==> config.mk <==
export PLATFORM = asap7
export DESIGN_NAME = layer_tm_flat
export DESIGN_NICKNAME = d
export VERILOG_FILES = /design/src/rtl/nn_pkg.sv /design/src/rtl/layer_tm_if.sv /design/src/rtl/layer_tm_mac_lane.sv /design/src/rtl/layer_tm.sv /design/src/flat_wrapper.sv
export SDC_FILE = /design/constraint.sdc
export NUM_CORES = 2
export LEC_CHECK = 0
export BUFFER_PORTS_ARGS = -buffer_cell BUFx2_ASAP7_75t_R
export CORE_MARGIN = 2.5
export CORE_UTILIZATION = 40
export CORNER = WC
export CTS_BUF_LIST = BUFx4_ASAP7_75t_R BUFx8_ASAP7_75t_R BUFx16f_ASAP7_75t_R
export CTS_CLUSTER_SIZE = 20
export DETAILED_ROUTE_END_ITERATION = 10
export PLACE_DENSITY_LB_ADDON = 0.3
export REMOVE_ABC_BUFFERS = 1
export SYNTH_ARGS = -nofsm -noshare
export SYNTH_HDL_FRONTEND = slang
export SYNTH_SLANG_ARGS = --single-unit
==> constraint.sdc <==
# times in ps, capacitances in fF
create_clock -name clk -period 2840 [get_ports clk]
set_input_delay 284 -clock clk [delete_from_list [all_inputs] [get_ports clk]]
set_output_delay 284 -clock clk [all_outputs]
set_load 0.5 [all_outputs]
==> src/rtl/nn_pkg.sv <==
// Shared definitions for the neural-network layer blocks: activation
// encodings, the layer state enumeration and accumulator sizing.
package nn_pkg;

    typedef enum logic [1:0] {
        ACT_NONE  = 2'd0,
        ACT_RELU  = 2'd1,
        ACT_LEAKY = 2'd2,
        ACT_RSVD  = 2'd3
    } act_mode_e;

    typedef enum logic [1:0] {
        IDLE = 2'd0,
        MAC  = 2'd1,
        WB   = 2'd2,
        DONE = 2'd3
    } layer_state_e;

    // Leaky ReLU slope is 1/8, applied as an arithmetic right shift.
    localparam int unsigned LeakyShift = 3;

    // Wide enough to hold PreN full-scale signed products without overflow.
    function automatic int unsigned acc_width(input int unsigned data_width,
                                              input int unsigned pre_n);
        return 2 * data_width + $clog2(pre_n) + 1;
    endfunction

endpackage

==> src/rtl/layer_tm_if.sv <==
// Handshake and data bundle of one layer: input vector in, result vector out.
// The layer is the slave; the producer/consumer side is the master.
interface layer_tm_if #(
    parameter int unsigned DataWidth = 8,
    parameter int unsigned N         = 10,
    parameter int unsigned PreN      = 10
) ();

    logic [1:0]                  act_mode;
    logic                        in_valid;
    logic                        in_ready;
    logic [DataWidth*PreN-1:0]   Input_Data_ThisLayer;
    logic [DataWidth*N*PreN-1:0] Weights_ThisLayer;
    logic [DataWidth*N-1:0]      Bias_ThisLayer;
    logic                        out_valid;
    logic                        out_ready;
    logic [DataWidth*N-1:0]      Output_Data_ThisLayer;

    modport slave (
        input  act_mode, in_valid, Input_Data_ThisLayer, Weights_ThisLayer,
               Bias_ThisLayer, out_ready,
        output in_ready, out_valid, Output_Data_ThisLayer
    );

    modport master (
        output act_mode, in_valid, Input_Data_ThisLayer, Weights_ThisLayer,
               Bias_ThisLayer, out_ready,
        input  in_ready, out_valid, Output_Data_ThisLayer
    );

endinterface

==> src/rtl/layer_tm_mac_lane.sv <==
// One multiply-accumulate lane: accumulates w*x products, and presents the
// biased, rescaled, activated and saturated result of the accumulator.
module mac_lane
    import nn_pkg::*;
#(
    parameter int unsigned DataWidth = 8,
    parameter int unsigned PreN      = 10,
    parameter int unsigned FracBits  = 4
) (
    input  logic                 clk,
    input  logic                 rst_n,
    input  logic                 i_mac_en,
    input  logic                 i_clear,
    input  logic [DataWidth-1:0] i_x,
    input  logic [DataWidth-1:0] i_w,
    input  logic [DataWidth-1:0] i_bias,
    input  act_mode_e            i_act,
    output logic [DataWidth-1:0] o_result
);

    localparam int unsigned AccW = acc_width(DataWidth, PreN);
    // One extra bit so the bias addition can never wrap.
    localparam int unsigned SumW = AccW + 1;

    localparam logic signed [SumW-1:0] SatMax = SumW'((2 ** (DataWidth - 1)) - 1);
    localparam logic signed [SumW-1:0] SatMin = -SatMax - 1;

    logic signed [AccW-1:0]        r_acc;
    logic signed [2*DataWidth-1:0] w_prod;
    logic signed [SumW-1:0]        w_sum;
    logic signed [SumW-1:0]        w_r;
    logic signed [SumW-1:0]        w_act;
    logic signed [SumW-1:0]        w_sat;

    assign w_prod = $signed(i_x) * $signed(i_w);

    // Accumulator: cleared on write-back, otherwise sums one product per MAC cycle.
    always_ff @(posedge clk or negedge rst_n) begin
        if (!rst_n) begin
            r_acc <= '0;
        end else if (i_clear) begin
            r_acc <= '0;
        end else if (i_mac_en) begin
            r_acc <= r_acc + AccW'(w_prod);
        end
    end

    // Bias, rescale to the data format, activate and clamp to DataWidth.
    always_comb begin
        w_sum = SumW'(r_acc) + (SumW'($signed(i_bias)) <<< FracBits);
        w_r   = w_sum >>> FracBits;
        w_act = w_r;
        case (i_act)
            ACT_RELU:  if (w_r[SumW-1]) w_act = '0;
            ACT_LEAKY: if (w_r[SumW-1]) w_act = w_r >>> LeakyShift;
            default:   w_act = w_r;
        endcase
        w_sat = w_act;
        if (w_act > SatMax) begin
            w_sat = SatMax;
        end else if (w_act < SatMin) begin
            w_sat = SatMin;
        end
        o_result = w_sat[DataWidth-1:0];
    end

endmodule

==> src/rtl/layer_tm.sv <==
// Fully-connected layer: accepts an input vector, computes N neurons in
// groups of Lanes parallel MAC lanes, and holds the result vector until taken.
module layer_tm
    import nn_pkg::*;
#(
    parameter int unsigned DataWidth = 8,
    parameter int unsigned N         = 10,
    parameter int unsigned PreN      = 10,
    parameter int unsigned Lanes     = 2,
    parameter int unsigned FracBits  = 4
) (
    input logic       clk,
    input logic       rst_n,
    layer_tm_if.slave bus
);

    localparam int unsigned Groups = (N + Lanes - 1) / Lanes;
    localparam int unsigned GW     = $clog2(Groups + 1);
    localparam int unsigned JW     = $clog2(PreN + 1);

    layer_state_e              r_state;
    layer_state_e              w_next_state;
    logic [GW-1:0]             r_g;
    logic [JW-1:0]             r_j;
    logic [DataWidth*PreN-1:0] r_x;
    act_mode_e                 r_act;
    logic [DataWidth*N-1:0]    r_out;

    logic                      w_in_ready;
    logic                      w_out_valid;
    logic                      w_last_j;
    logic                      w_last_g;
    logic                      w_mac_en;
    logic                      w_clear;
    logic [DataWidth-1:0]      w_x;
    logic [31:0]               w_nsafe     [Lanes];
    logic                      w_lane_valid[Lanes];
    logic [DataWidth-1:0]      w_lane_w    [Lanes];
    logic [DataWidth-1:0]      w_lane_b    [Lanes];
    logic [DataWidth-1:0]      w_lane_res  [Lanes];

    assign w_last_j = (r_j == JW'(PreN - 1));
    assign w_last_g = (r_g == GW'(Groups - 1));
    assign w_mac_en = (r_state == MAC);
    assign w_clear  = (r_state == WB);
    assign w_x      = r_x[DataWidth*r_j +: DataWidth];

    assign bus.in_ready              = w_in_ready;
    assign bus.out_valid             = w_out_valid;
    assign bus.Output_Data_ThisLayer = r_out;

    // State register.
    always_ff @(posedge clk or negedge rst_n) begin
        if (!rst_n) begin
            r_state <= IDLE;
        end else begin
            r_state <= w_next_state;
        end
    end

    // Next-state and handshake outputs; in_ready is held low while in reset.
    always_comb begin
        w_next_state = r_state;
        w_in_ready   = 1'b0;
        w_out_valid  = 1'b0;
        unique case (r_state)
            IDLE: begin
                w_in_ready = rst_n;
                if (bus.in_valid) w_next_state = MAC;
            end
            MAC: begin
                if (w_last_j) w_next_state = WB;
            end
            WB: begin
                w_next_state = w_last_g ? DONE : MAC;
            end
            DONE: begin
                w_out_valid = 1'b1;
                if (bus.out_ready) w_next_state = IDLE;
            end
            default: w_next_state = IDLE;
        endcase
    end

    // Per-lane operand selection; lanes past the last neuron see zero operands
    // and a clamped index so no out-of-range slice is ever read.
    always_comb begin
        for (int unsigned l = 0; l < Lanes; l++) begin
            w_nsafe[l]      = 32'(r_g) * Lanes + l;
            w_lane_valid[l] = (w_nsafe[l] < N);
            if (!w_lane_valid[l]) w_nsafe[l] = '0;
            w_lane_w[l] = '0;
            if (w_lane_valid[l]) begin
                w_lane_w[l] = bus.Weights_ThisLayer[DataWidth*(PreN*w_nsafe[l] + 32'(r_j)) +: DataWidth];
            end
            w_lane_b[l] = bus.Bias_ThisLayer[DataWidth*w_nsafe[l] +: DataWidth];
        end
    end

    // Sequencing counters, latched inputs and the registered result vector.
    always_ff @(posedge clk or negedge rst_n) begin
        if (!rst_n) begin
            r_g   <= '0;
            r_j   <= '0;
            r_x   <= '0;
            r_act <= ACT_NONE;
            r_out <= '0;
        end else begin
            case (r_state)
                IDLE: begin
                    if (bus.in_valid) begin
                        r_x   <= bus.Input_Data_ThisLayer;
                        r_act <= act_mode_e'(bus.act_mode);
                        r_g   <= '0;
                        r_j   <= '0;
                    end
                end
                MAC: begin
                    r_j <= w_last_j ? '0 : r_j + JW'(1);
                end
                WB: begin
                    if (!w_last_g) r_g <= r_g + GW'(1);
                    for (int unsigned l = 0; l < Lanes; l++) begin
                        if (w_lane_valid[l]) begin
                            r_out[DataWidth*w_nsafe[l] +: DataWidth] <= w_lane_res[l];
                        end
                    end
                end
                default: ;
            endcase
        end
    end

    for (genvar l = 0; l < Lanes; l++) begin : g_lane
        mac_lane #(
            .DataWidth(DataWidth),
            .PreN     (PreN),
            .FracBits (FracBits)
        ) u_lane (
            .clk     (clk),
            .rst_n   (rst_n),
            .i_mac_en(w_mac_en),
            .i_clear (w_clear),
            .i_x     (w_x),
            .i_w     (w_lane_w[l]),
            .i_bias  (w_lane_b[l]),
            .i_act   (r_act),
            .o_result(w_lane_res[l])
        );
    end

endmodule

==> src/flat_wrapper.sv <==
// flat-port wrapper written by rule: the top's interface ports become plain ports
module layer_tm_flat import nn_pkg::*;
#(
    parameter int unsigned DataWidth = 8,
    parameter int unsigned N         = 10,
    parameter int unsigned PreN      = 10,
    parameter int unsigned Lanes     = 2,
    parameter int unsigned FracBits  = 4
)
  (clk, rst_n, bus_act_mode, bus_in_valid, bus_Input_Data_ThisLayer, bus_Weights_ThisLayer, bus_Bias_ThisLayer, bus_out_ready, bus_in_ready, bus_out_valid, bus_Output_Data_ThisLayer);
  layer_tm_if #(.DataWidth(DataWidth), .N(N), .PreN(PreN)) bus_i ();
  input logic clk;
  input logic rst_n;
  input wire logic [$bits(bus_i.act_mode)-1:0] bus_act_mode;
  input wire logic [$bits(bus_i.in_valid)-1:0] bus_in_valid;
  input wire logic [$bits(bus_i.Input_Data_ThisLayer)-1:0] bus_Input_Data_ThisLayer;
  input wire logic [$bits(bus_i.Weights_ThisLayer)-1:0] bus_Weights_ThisLayer;
  input wire logic [$bits(bus_i.Bias_ThisLayer)-1:0] bus_Bias_ThisLayer;
  input wire logic [$bits(bus_i.out_ready)-1:0] bus_out_ready;
  output wire logic [$bits(bus_i.in_ready)-1:0] bus_in_ready;
  output wire logic [$bits(bus_i.out_valid)-1:0] bus_out_valid;
  output wire logic [$bits(bus_i.Output_Data_ThisLayer)-1:0] bus_Output_Data_ThisLayer;
  assign bus_i.act_mode = bus_act_mode;
  assign bus_i.in_valid = bus_in_valid;
  assign bus_i.Input_Data_ThisLayer = bus_Input_Data_ThisLayer;
  assign bus_i.Weights_ThisLayer = bus_Weights_ThisLayer;
  assign bus_i.Bias_ThisLayer = bus_Bias_ThisLayer;
  assign bus_i.out_ready = bus_out_ready;
  assign bus_in_ready = bus_i.in_ready;
  assign bus_out_valid = bus_i.out_valid;
  assign bus_Output_Data_ThisLayer = bus_i.Output_Data_ThisLayer;
  layer_tm #(.DataWidth(DataWidth), .N(N), .PreN(PreN), .Lanes(Lanes), .FracBits(FracBits)) u_core (.clk(clk), .rst_n(rst_n), .bus(bus_i));
endmodule
# Word level (Yosys, flattened, before mapping)
# Cells that the tools add are included.
[totals]
reg_bits = 213
inputBits = 966
output_inout_bits = 82
[classes]
n_addsub = 11
multipliers = 4
magnitude_cmp = 6
n_eq_ne = 11
shifts = 9
mux = 36
n_reduce_logical = 8
[ops]
columns = ["operator", "n"]
rows = [
  ["$shiftx 800x33->8", 2],
  ["$mux 80", 3],
  ["$bwmux 80", 2],
  ["$shift 8x34->80 const A", 2],
  ["$shiftx 8x34->80", 2],
  ["$shiftx 80x8->8", 2],
  ["$pmux 22 s2", 2],
  ["$mux 21", 4],
  ["$shiftx 80x33->8", 1],
  ["$add 29x4->29", 2],
  ["$mux 8", 6],
  ["$add 21x12->22", 2],
  ["$gt 22x8->1 const B", 2],
  ["$lt 22x8->1 const B", 2],
  ["$mux 22", 2],
  ["$add 21x16->21", 2],
  ["$mux 17", 2],
  ["$neg 32->34", 1],
  ["$neg 7->34", 1],
  ["$lt 32x4->1 const B", 1],
  ["$mul 3x32->28 const A", 1],
  ["$mul 8x8->16", 2],
  ["$mux 32", 1],
  ["$mux 4", 3],
  ["other kinds (21)", 35],
]

# Longest topological paths before layout
[depth]
ltp_word = 15
ltp_mapped = 50

# Cells and area by module
# From an unflattened synthesis, not the netlist that was laid out.
[unflattened]
cells_unflattened = 4941
hier_area_um2 = 547.610
[by_module_without_submodules]
columns = ["module", "n_inst", "cells_per_inst", "area_each_um2", "seq_area_each_um2"]
rows = [
  ["layer_tm", 1, 3472, 375.960, 64.823],
  ["mac_lane (u_core.g_lane[0].u_lane)", 1, 740, 86.386, 7.961],
  ["mac_lane (u_core.g_lane[1].u_lane)", 1, 729, 85.264, 7.961],
]

# Worst setup path before layout
# OpenSTA, ideal clock, no wires.
[synth_path]
path_kind = "reg2reg"
start = "reg u_core.r_g[2]"
end = "reg u_core.g_lane[1].u_lane.r_acc[20]"
setup_time_ps = 41.1
t_arrival_ps = 2397.4
required_time_ps = 2798.9
slack_ps = 401.4
stages_incl_launch_ff = 48
path_buffers = 10
period_less_slack_ps = 2438.6
cell_sequence = "DFFASRHQNx1 -> BUFx6f -> BUFx3 -> AO21x1 -> BUFx2 -> BUFx2 -> BUFx2 -> BUFx2 -> BUFx2 -> NAND2x1 -> FAx1 -> INVx1 -> BUFx2 -> BUFx2 -> OA211x2 -> OR3x1 -> OA211x2 -> OR4x1 -> [... 12 more ...] -> FAx1 -> INVx1 -> FAx1 -> OR2x2 -> AO21x1 -> AO21x1 -> OR3x1 -> AO21x1 -> OA211x2 -> OA22x2 -> MAJx2 -> OA22x2 -> MAJx2 -> AO21x1 -> AO21x1 -> AO31x2 -> XNOR2x1 -> OAI22x1"
[synth_between]
elab_chain_len = 11
[synth_rtl]
columns = ["element", "line_no", "source"]
rows = [
  ["start: declaration", "layer_tm.sv:23", "logic [GW-1:0] r_g;"],
  ["start signal: assignment", "layer_tm.sv:122", "if (!w_last_g) r_g <= r_g + GW'(1);"],
  ["$add 4x1->5 (*)", "layer_tm.sv:89", "w_nsafe[l] = 32'(r_g) * Lanes + l;"],
  ["$lt 32x4->1", "layer_tm.sv:90", "w_lane_valid[l] = (w_nsafe[l] < N);"],
  ["$mux 32", "layer_tm.sv:91", "if (!w_lane_valid[l]) w_nsafe[l] = '0;"],
  ["$mul 3x32->28", "layer_tm.sv:94", "w_lane_w[l] = bus.Weights_ThisLayer[DataWidth*(PreN*w_nsafe[l] + 32'(r_j)) +: DataWidth];"],
  ["$add 29x4->29", "layer_tm.sv:94", ""],
  ["$shiftx 800x33->8", "layer_tm.sv:94", ""],
  ["$mux 8 (*)", "layer_tm.sv:93", "if (w_lane_valid[l]) begin"],
  ["$mul 8x8->16 (*)", "layer_tm_mac_lane.sv:35", "assign w_prod = $signed(i_x) * $signed(i_w);"],
  ["$add 21x16->21 (*)", "layer_tm_mac_lane.sv:44", "r_acc <= r_acc + AccW'(w_prod);"],
  ["$mux 21 (*)", "layer_tm_mac_lane.sv:43", "end else if (i_mac_en) begin"],
  ["$mux 21 (*)", "layer_tm_mac_lane.sv:41", "end else if (i_clear) begin"],
  ["end signal: assignment", "layer_tm_mac_lane.sv:44", ""],
  ["end: declaration", "layer_tm_mac_lane.sv:28", "logic signed [AccW-1:0] r_acc;"],
]
# Every way passes the cells marked *; elsewhere a longest branch is shown, timed or not. The select of a mux whose other input is x is not followed.
# A chain may end at the register's enable or synchronous reset.

# Worst setup path in the final report
[layout_path]
start = "reg u_core.r_j[1]"
end = "reg u_core.g_lane[0].u_lane.r_acc[20]"
[layout_between]
elab_chain_len = 7
word_cells_on_any_way = 8
cone_classes = "add/sub: 2; mul: 1; shift: 2; mux: 3"
[layout_rtl]
columns = ["element", "line_no", "source"]
rows = [
  ["start: declaration", "layer_tm.sv:24", "logic [JW-1:0] r_j;"],
  ["start signal: assignment", "layer_tm.sv:119", "r_j <= w_last_j ? '0 : r_j + JW'(1);"],
  ["$add 29x4->29", "layer_tm.sv:94", ""],
  ["$shiftx 800x33->8", "layer_tm.sv:94", ""],
  ["$mux 8", "layer_tm.sv:93", ""],
  ["$mul 8x8->16 (*)", "layer_tm_mac_lane.sv:35", ""],
  ["$add 21x16->21 (*)", "layer_tm_mac_lane.sv:44", ""],
  ["$mux 21 (*)", "layer_tm_mac_lane.sv:43", ""],
  ["$mux 21 (*)", "layer_tm_mac_lane.sv:41", ""],
  ["end signal: assignment", "layer_tm_mac_lane.sv:44", ""],
  ["end: declaration", "layer_tm_mac_lane.sv:28", ""],
]
# Marks and branches as above.

==> results.md <==
- The largest voltage drop on the vdd net is roughly 0.0019 V.
- In this design, the critical path's most frequently occurring cell is FAx1_ASAP7_75t_R.
- The count of pins on the block boundary is 1,048.
- The repair_antennas step left the layout with diodes totalling 0.
- The number of cells in the finished layout apart from fillers is around 6,300.
- Across the whole layout, storage elements account for between 80 and 90 sq um.
- In this run the tightest slew margin relative to its limit is 0.0463.
- The share of the Yosys chip area taken by registers is 0.146.
- The final wirelength is 23,700 um.
- The detailed router's first-iteration violation count is around 1,700.
- Once detail routing completed, the nets flagged for antenna violations numbered 0.
- The max-capacitance violation count is 0.
- The type of the setup path with the least slack is register to register.
- The hold buffer count at CTS is 0.
- The type of the most critical hold path is register to register.
- The synthesized-area fraction occupied by ao, oa, aoi and oai cells is 0.352.
- After filler insertion, the fill cell instance count of the layout stands at a little under 8,000.
- The area taken by multi-input logic gates is about 410 sq um.
- CTS built an H-tree with a depth of 1.
- The power density over cell area is 1750 mW/mm^2.
- Setup violations remaining at the end of the flow were counted as 0.
- Dividing the detail-routed via count by the number of cells gives roughly 8.6.
- For this run, the number of Yosys warnings is 1.
- The synthesized area per cell is ~0.11 sq um.
- The leakage power summed over all cells is 7140 nW.
- Derived from the worst setup path, the maximum achievable clock frequency is 395 MHz.
- Post-CTS timing repair inserted 0 buffers for setup.
- The area growth from synthesis to layout is 13.7%.
- Summed over all layers, the global routing overflow is 0.
- The die covers between 0.0015 and 0.002 sq mm.
- On the critical path, the stage with the largest delay is an instance of FAx1_ASAP7_75t_R.
- The placed wire-length estimate after detailed placement is ~19,000 um.
- Counting distinct cell types in the post-synthesis netlist gives 51.
- Routability-driven placement finished with a final weighted congestion of between 0.6 and 0.7.
- The cell area after synthesis is 553 sq um.
- The post-place instance area is approximately 620 sq um.
- The worst endpoint required time is approximately 2900 ps.
- The run finished with clean final reports.
- At the pin with the least slew margin, the transition time is 305 ps.
- The nature of the critical path endpoint is a register.
- After routing the design area is roughly 630 sq um.
- The post-synthesis share of cell area spent on xor and xnor gates is 0.0652.
- Setup repair after global routing left no endpoint under its margin.
- The critical path data arrival time is between 2000 and 3000 ps.
- The number of pins exceeding their max-slew limit in the final report is 0.
- After synthesis the netlist holds a flip-flop and latch count of 213.
- The cell sitting at the root of the clock tree is a BUFx8_ASAP7_75t_R.
- The smallest clock period supported by the final layout is computed as between 2000 and 3000 ps.
- The total CTS buffers is 16.
- The fraction of synthesis flops using an asynchronous set or reset pin is 1.00.
- The via count of the first global-routing pass is between 40,000 and 50,000.
- The number of clock sinks is between 200 and 250.
- In this run the vertical extent of the chip is between 40 and 50 um.
- The adder-cell area share of the yosys netlist is 0.0619.
- The top flip-flop cell by instance count after synthesis is DFFASRHQNx1_ASAP7_75t_R.
- The number of cells after detailed placement is between 6,000 and 7,000.
- During placement, the flow inserted port buffers numbering roughly 1,000.
- Post-CTS repair changed the size of 0 cells.
- The clock passes through at most 3 buffers.
- The largest family of logic cells by synthesized area is compound AO/OA/AOI/OAI gates.
- The pin count of the biggest net entering global routing is around 120.
- The final hold violation count was 0.
- The later pin in the worst-skew pair is clocked with a latency of between 100 and 150 ps.
- The number of nets in the layout is a little over 7,000.
- Dividing the detail-routed wire length by the instance count gives roughly 3.8 um.
- The core region area is approximately 0.0014 sq mm.
- The clock arrives with 17.1 ps of skew.
- Of the cells placed in the final design, the portion with a size suffix greater than 1 is 0.455.
- The clock tree from TritonCTS is built.
- The clock slew seen by the registers of the worst setup and hold paths is around 25 ps.
- For this block, the via count after detailed routing is 54,000.
- The floorplan step set the die width to 42.2 um.
- The kind of launch point of the worst setup path is a register.
- In this run the worst path has a maximum fanout of between 80 and 90.
- Synthesis handed over a netlist of between 5,000 and 6,000 instances.
- Across every metal layer, demand over resource in global routing totals 0.151.
- Across all hold checks on the routed design, the worst slack comes to around 82 ps.
- The highest cell delay on the worst timing path is about 160 ps.
- The number of optimization iterations in the first detailed-route pass is 5.
- The first global-routing pass estimated about 32,000 um of wire.
- The floorplan row count is 137.
- The initial core utilization is 0.403.
- In the finished design, the share of the clock period the worst path needs comes to 0.890.
- The number of DRC violations after detailed routing is 0.
- The fraction of the mapped netlist area in simple logic gates is 0.261.
## metrics by stage
step	TNS (ps)	power (mW)	utilization	setup slack [ps]
2_1_floorplan	-213290	0.942	-	-5136
3_3_place_gp	0	1.03	0.453	403
3_5_place_dp	0	1.04	0.453	370
4_1_cts	0	1.10	0.458	350
5_1_grt	0	1.15	0.458	238
6_report	0	1.10	0.458	311
## layer usage
metal | wire (um) | GRT usage
M3 | 9940 | 0.268
M5 | 2490 | 0.0939
M6 | 23 | 0.000947
M4 | 4000 | 0.0839
M2 | 7270 | 0.303
M7 | 4 | 0
## sequential cells by signal (all words and copies together), names as in the netlist
register / flops
u_core.r_j: 4
u_core.r_state: 2
u_core.r_x: 80
u_core.r_act: 2
u_core.r_g: 3
u_core.g_lane.u_lane.r_acc: 42
u_core.bus.Output_Data_ThisLayer: 80
## cells in the final DEF, fill, tap and decap left out, types with 41 or more instances in the layout
cell	n
AOI21x1_ASAP7_75t_R	132
AND3x1_ASAP7_75t_R	153
DFFASRHQNx1_ASAP7_75t_R	213
TIEHIx1_ASAP7_75t_R	213
OA211x2_ASAP7_75t_R	612
AO21x1_ASAP7_75t_R	477
OR2x2_ASAP7_75t_R	72
OR3x1_ASAP7_75t_R	172
XNOR2x2_ASAP7_75t_R	172
OAI22x1_ASAP7_75t_R	41
FAx1_ASAP7_75t_R	142
OA33x2_ASAP7_75t_R	41
OR4x1_ASAP7_75t_R	71
XOR2x2_ASAP7_75t_R	41
OA21x2_ASAP7_75t_R	151
NOR2x1_ASAP7_75t_R	218
BUFx2_ASAP7_75t_R	1081
OAI21x1_ASAP7_75t_R	56
INVx1_ASAP7_75t_R	631
AO221x1_ASAP7_75t_R	53
AND2x2_ASAP7_75t_R	357
NAND2x1_ASAP7_75t_R	515
## layout make-up
cell class | instances | share of cell area
inverters | 639 | 0.0448
repair buffers | 1129 | 0.134
well taps | 343 | 0.0159
clock buffers | 20 | 0.00834
multi-input cells | 3745 | 0.652
clock inverters | 6 | 0.00225
tie cells | 213 | 0.0148
flip-flops and latches | 213 | 0.128
## where the power goes
part,internal (mW),switching (mW),total (mW),leakage (nW)
combinational,0.534,0.384,0.924,6460
sequential,0.0993,0.0185,0.118,552
clock,0.0317,0.0289,0.0608,127
total,0.665,0.431,1.10,7140
## worst max-delay path: cells and delay by family (launching register included)
| kind | cells | cell delay, ps |
|---|---|---|
| and+or+nand+nor | 10 | 466 |
| xor gates and xnor gates | 1 | 32 |
| adders and majority gates | 11 | 804 |
| DFF | 1 | 81 |
| buffers and inverters | 7 | 585 |
| AOI/OAI and AO/OA | 9 | 377 |
## worst paths after layout
| kind | cells after the start | to | start | slack [ps] |
|---|---|---|---|---|
| setup / recovery | 38 | u_core.g_lane[0].u_lane.r_acc[20] | u_core.r_j[1] | 311 |
| max in group asynchronous | 3 | u_core.r_x[66] | rst_n | 2347 |
| hold / removal | 1 | u_core.g_lane[0].u_lane.r_acc[2] | u_core.g_lane[0].u_lane.r_acc[2] | 82 |
| hold reg to reg | 1 | u_core.g_lane[0].u_lane.r_acc[2] | u_core.g_lane[0].u_lane.r_acc[2] | 82 |
| min in group asynchronous | 1 | u_core.bus.Output_Data_ThisLayer[14] | rst_n | 151 |
| setup reg to reg | 38 | u_core.g_lane[0].u_lane.r_acc[20] | u_core.r_j[1] | 311 |
## cell usage after synthesis (53+ instances only)
cell | number | area share
INVx1_ASAP7_75t_R | 634 | 0.050
OA211x2_ASAP7_75t_R | 612 | 0.13
NAND2x1_ASAP7_75t_R | 515 | 0.081
AO21x1_ASAP7_75t_R | 479 | 0.076
BUFx2_ASAP7_75t_R | 360 | 0.047
AND2x2_ASAP7_75t_R | 357 | 0.056
NOR2x1_ASAP7_75t_R | 218 | 0.034
DFFASRHQNx1_ASAP7_75t_R | 213 | 0.15
OR3x1_ASAP7_75t_R | 172 | 0.027
XNOR2x2_ASAP7_75t_R | 172 | 0.050
AND3x1_ASAP7_75t_R | 153 | 0.024
OA21x2_ASAP7_75t_R | 151 | 0.028
FAx1_ASAP7_75t_R | 142 | 0.052
AOI21x1_ASAP7_75t_R | 132 | 0.028
OR2x2_ASAP7_75t_R | 72 | 0.011
OR4x1_ASAP7_75t_R | 71 | 0.013
BUFx3_ASAP7_75t_R | 69 | 0.011
OAI21x1_ASAP7_75t_R | 56 | 0.012
AO221x1_ASAP7_75t_R | 53 | 0.014
## cells by family after synthesis
logic type	after synthesis
compound gates	1720
simple gates	1619
buf+inv	1085
xor+xnor	224
flops	213
fa+ha+maj	182
other cells	1
Power figures use the tool's default switching activity.
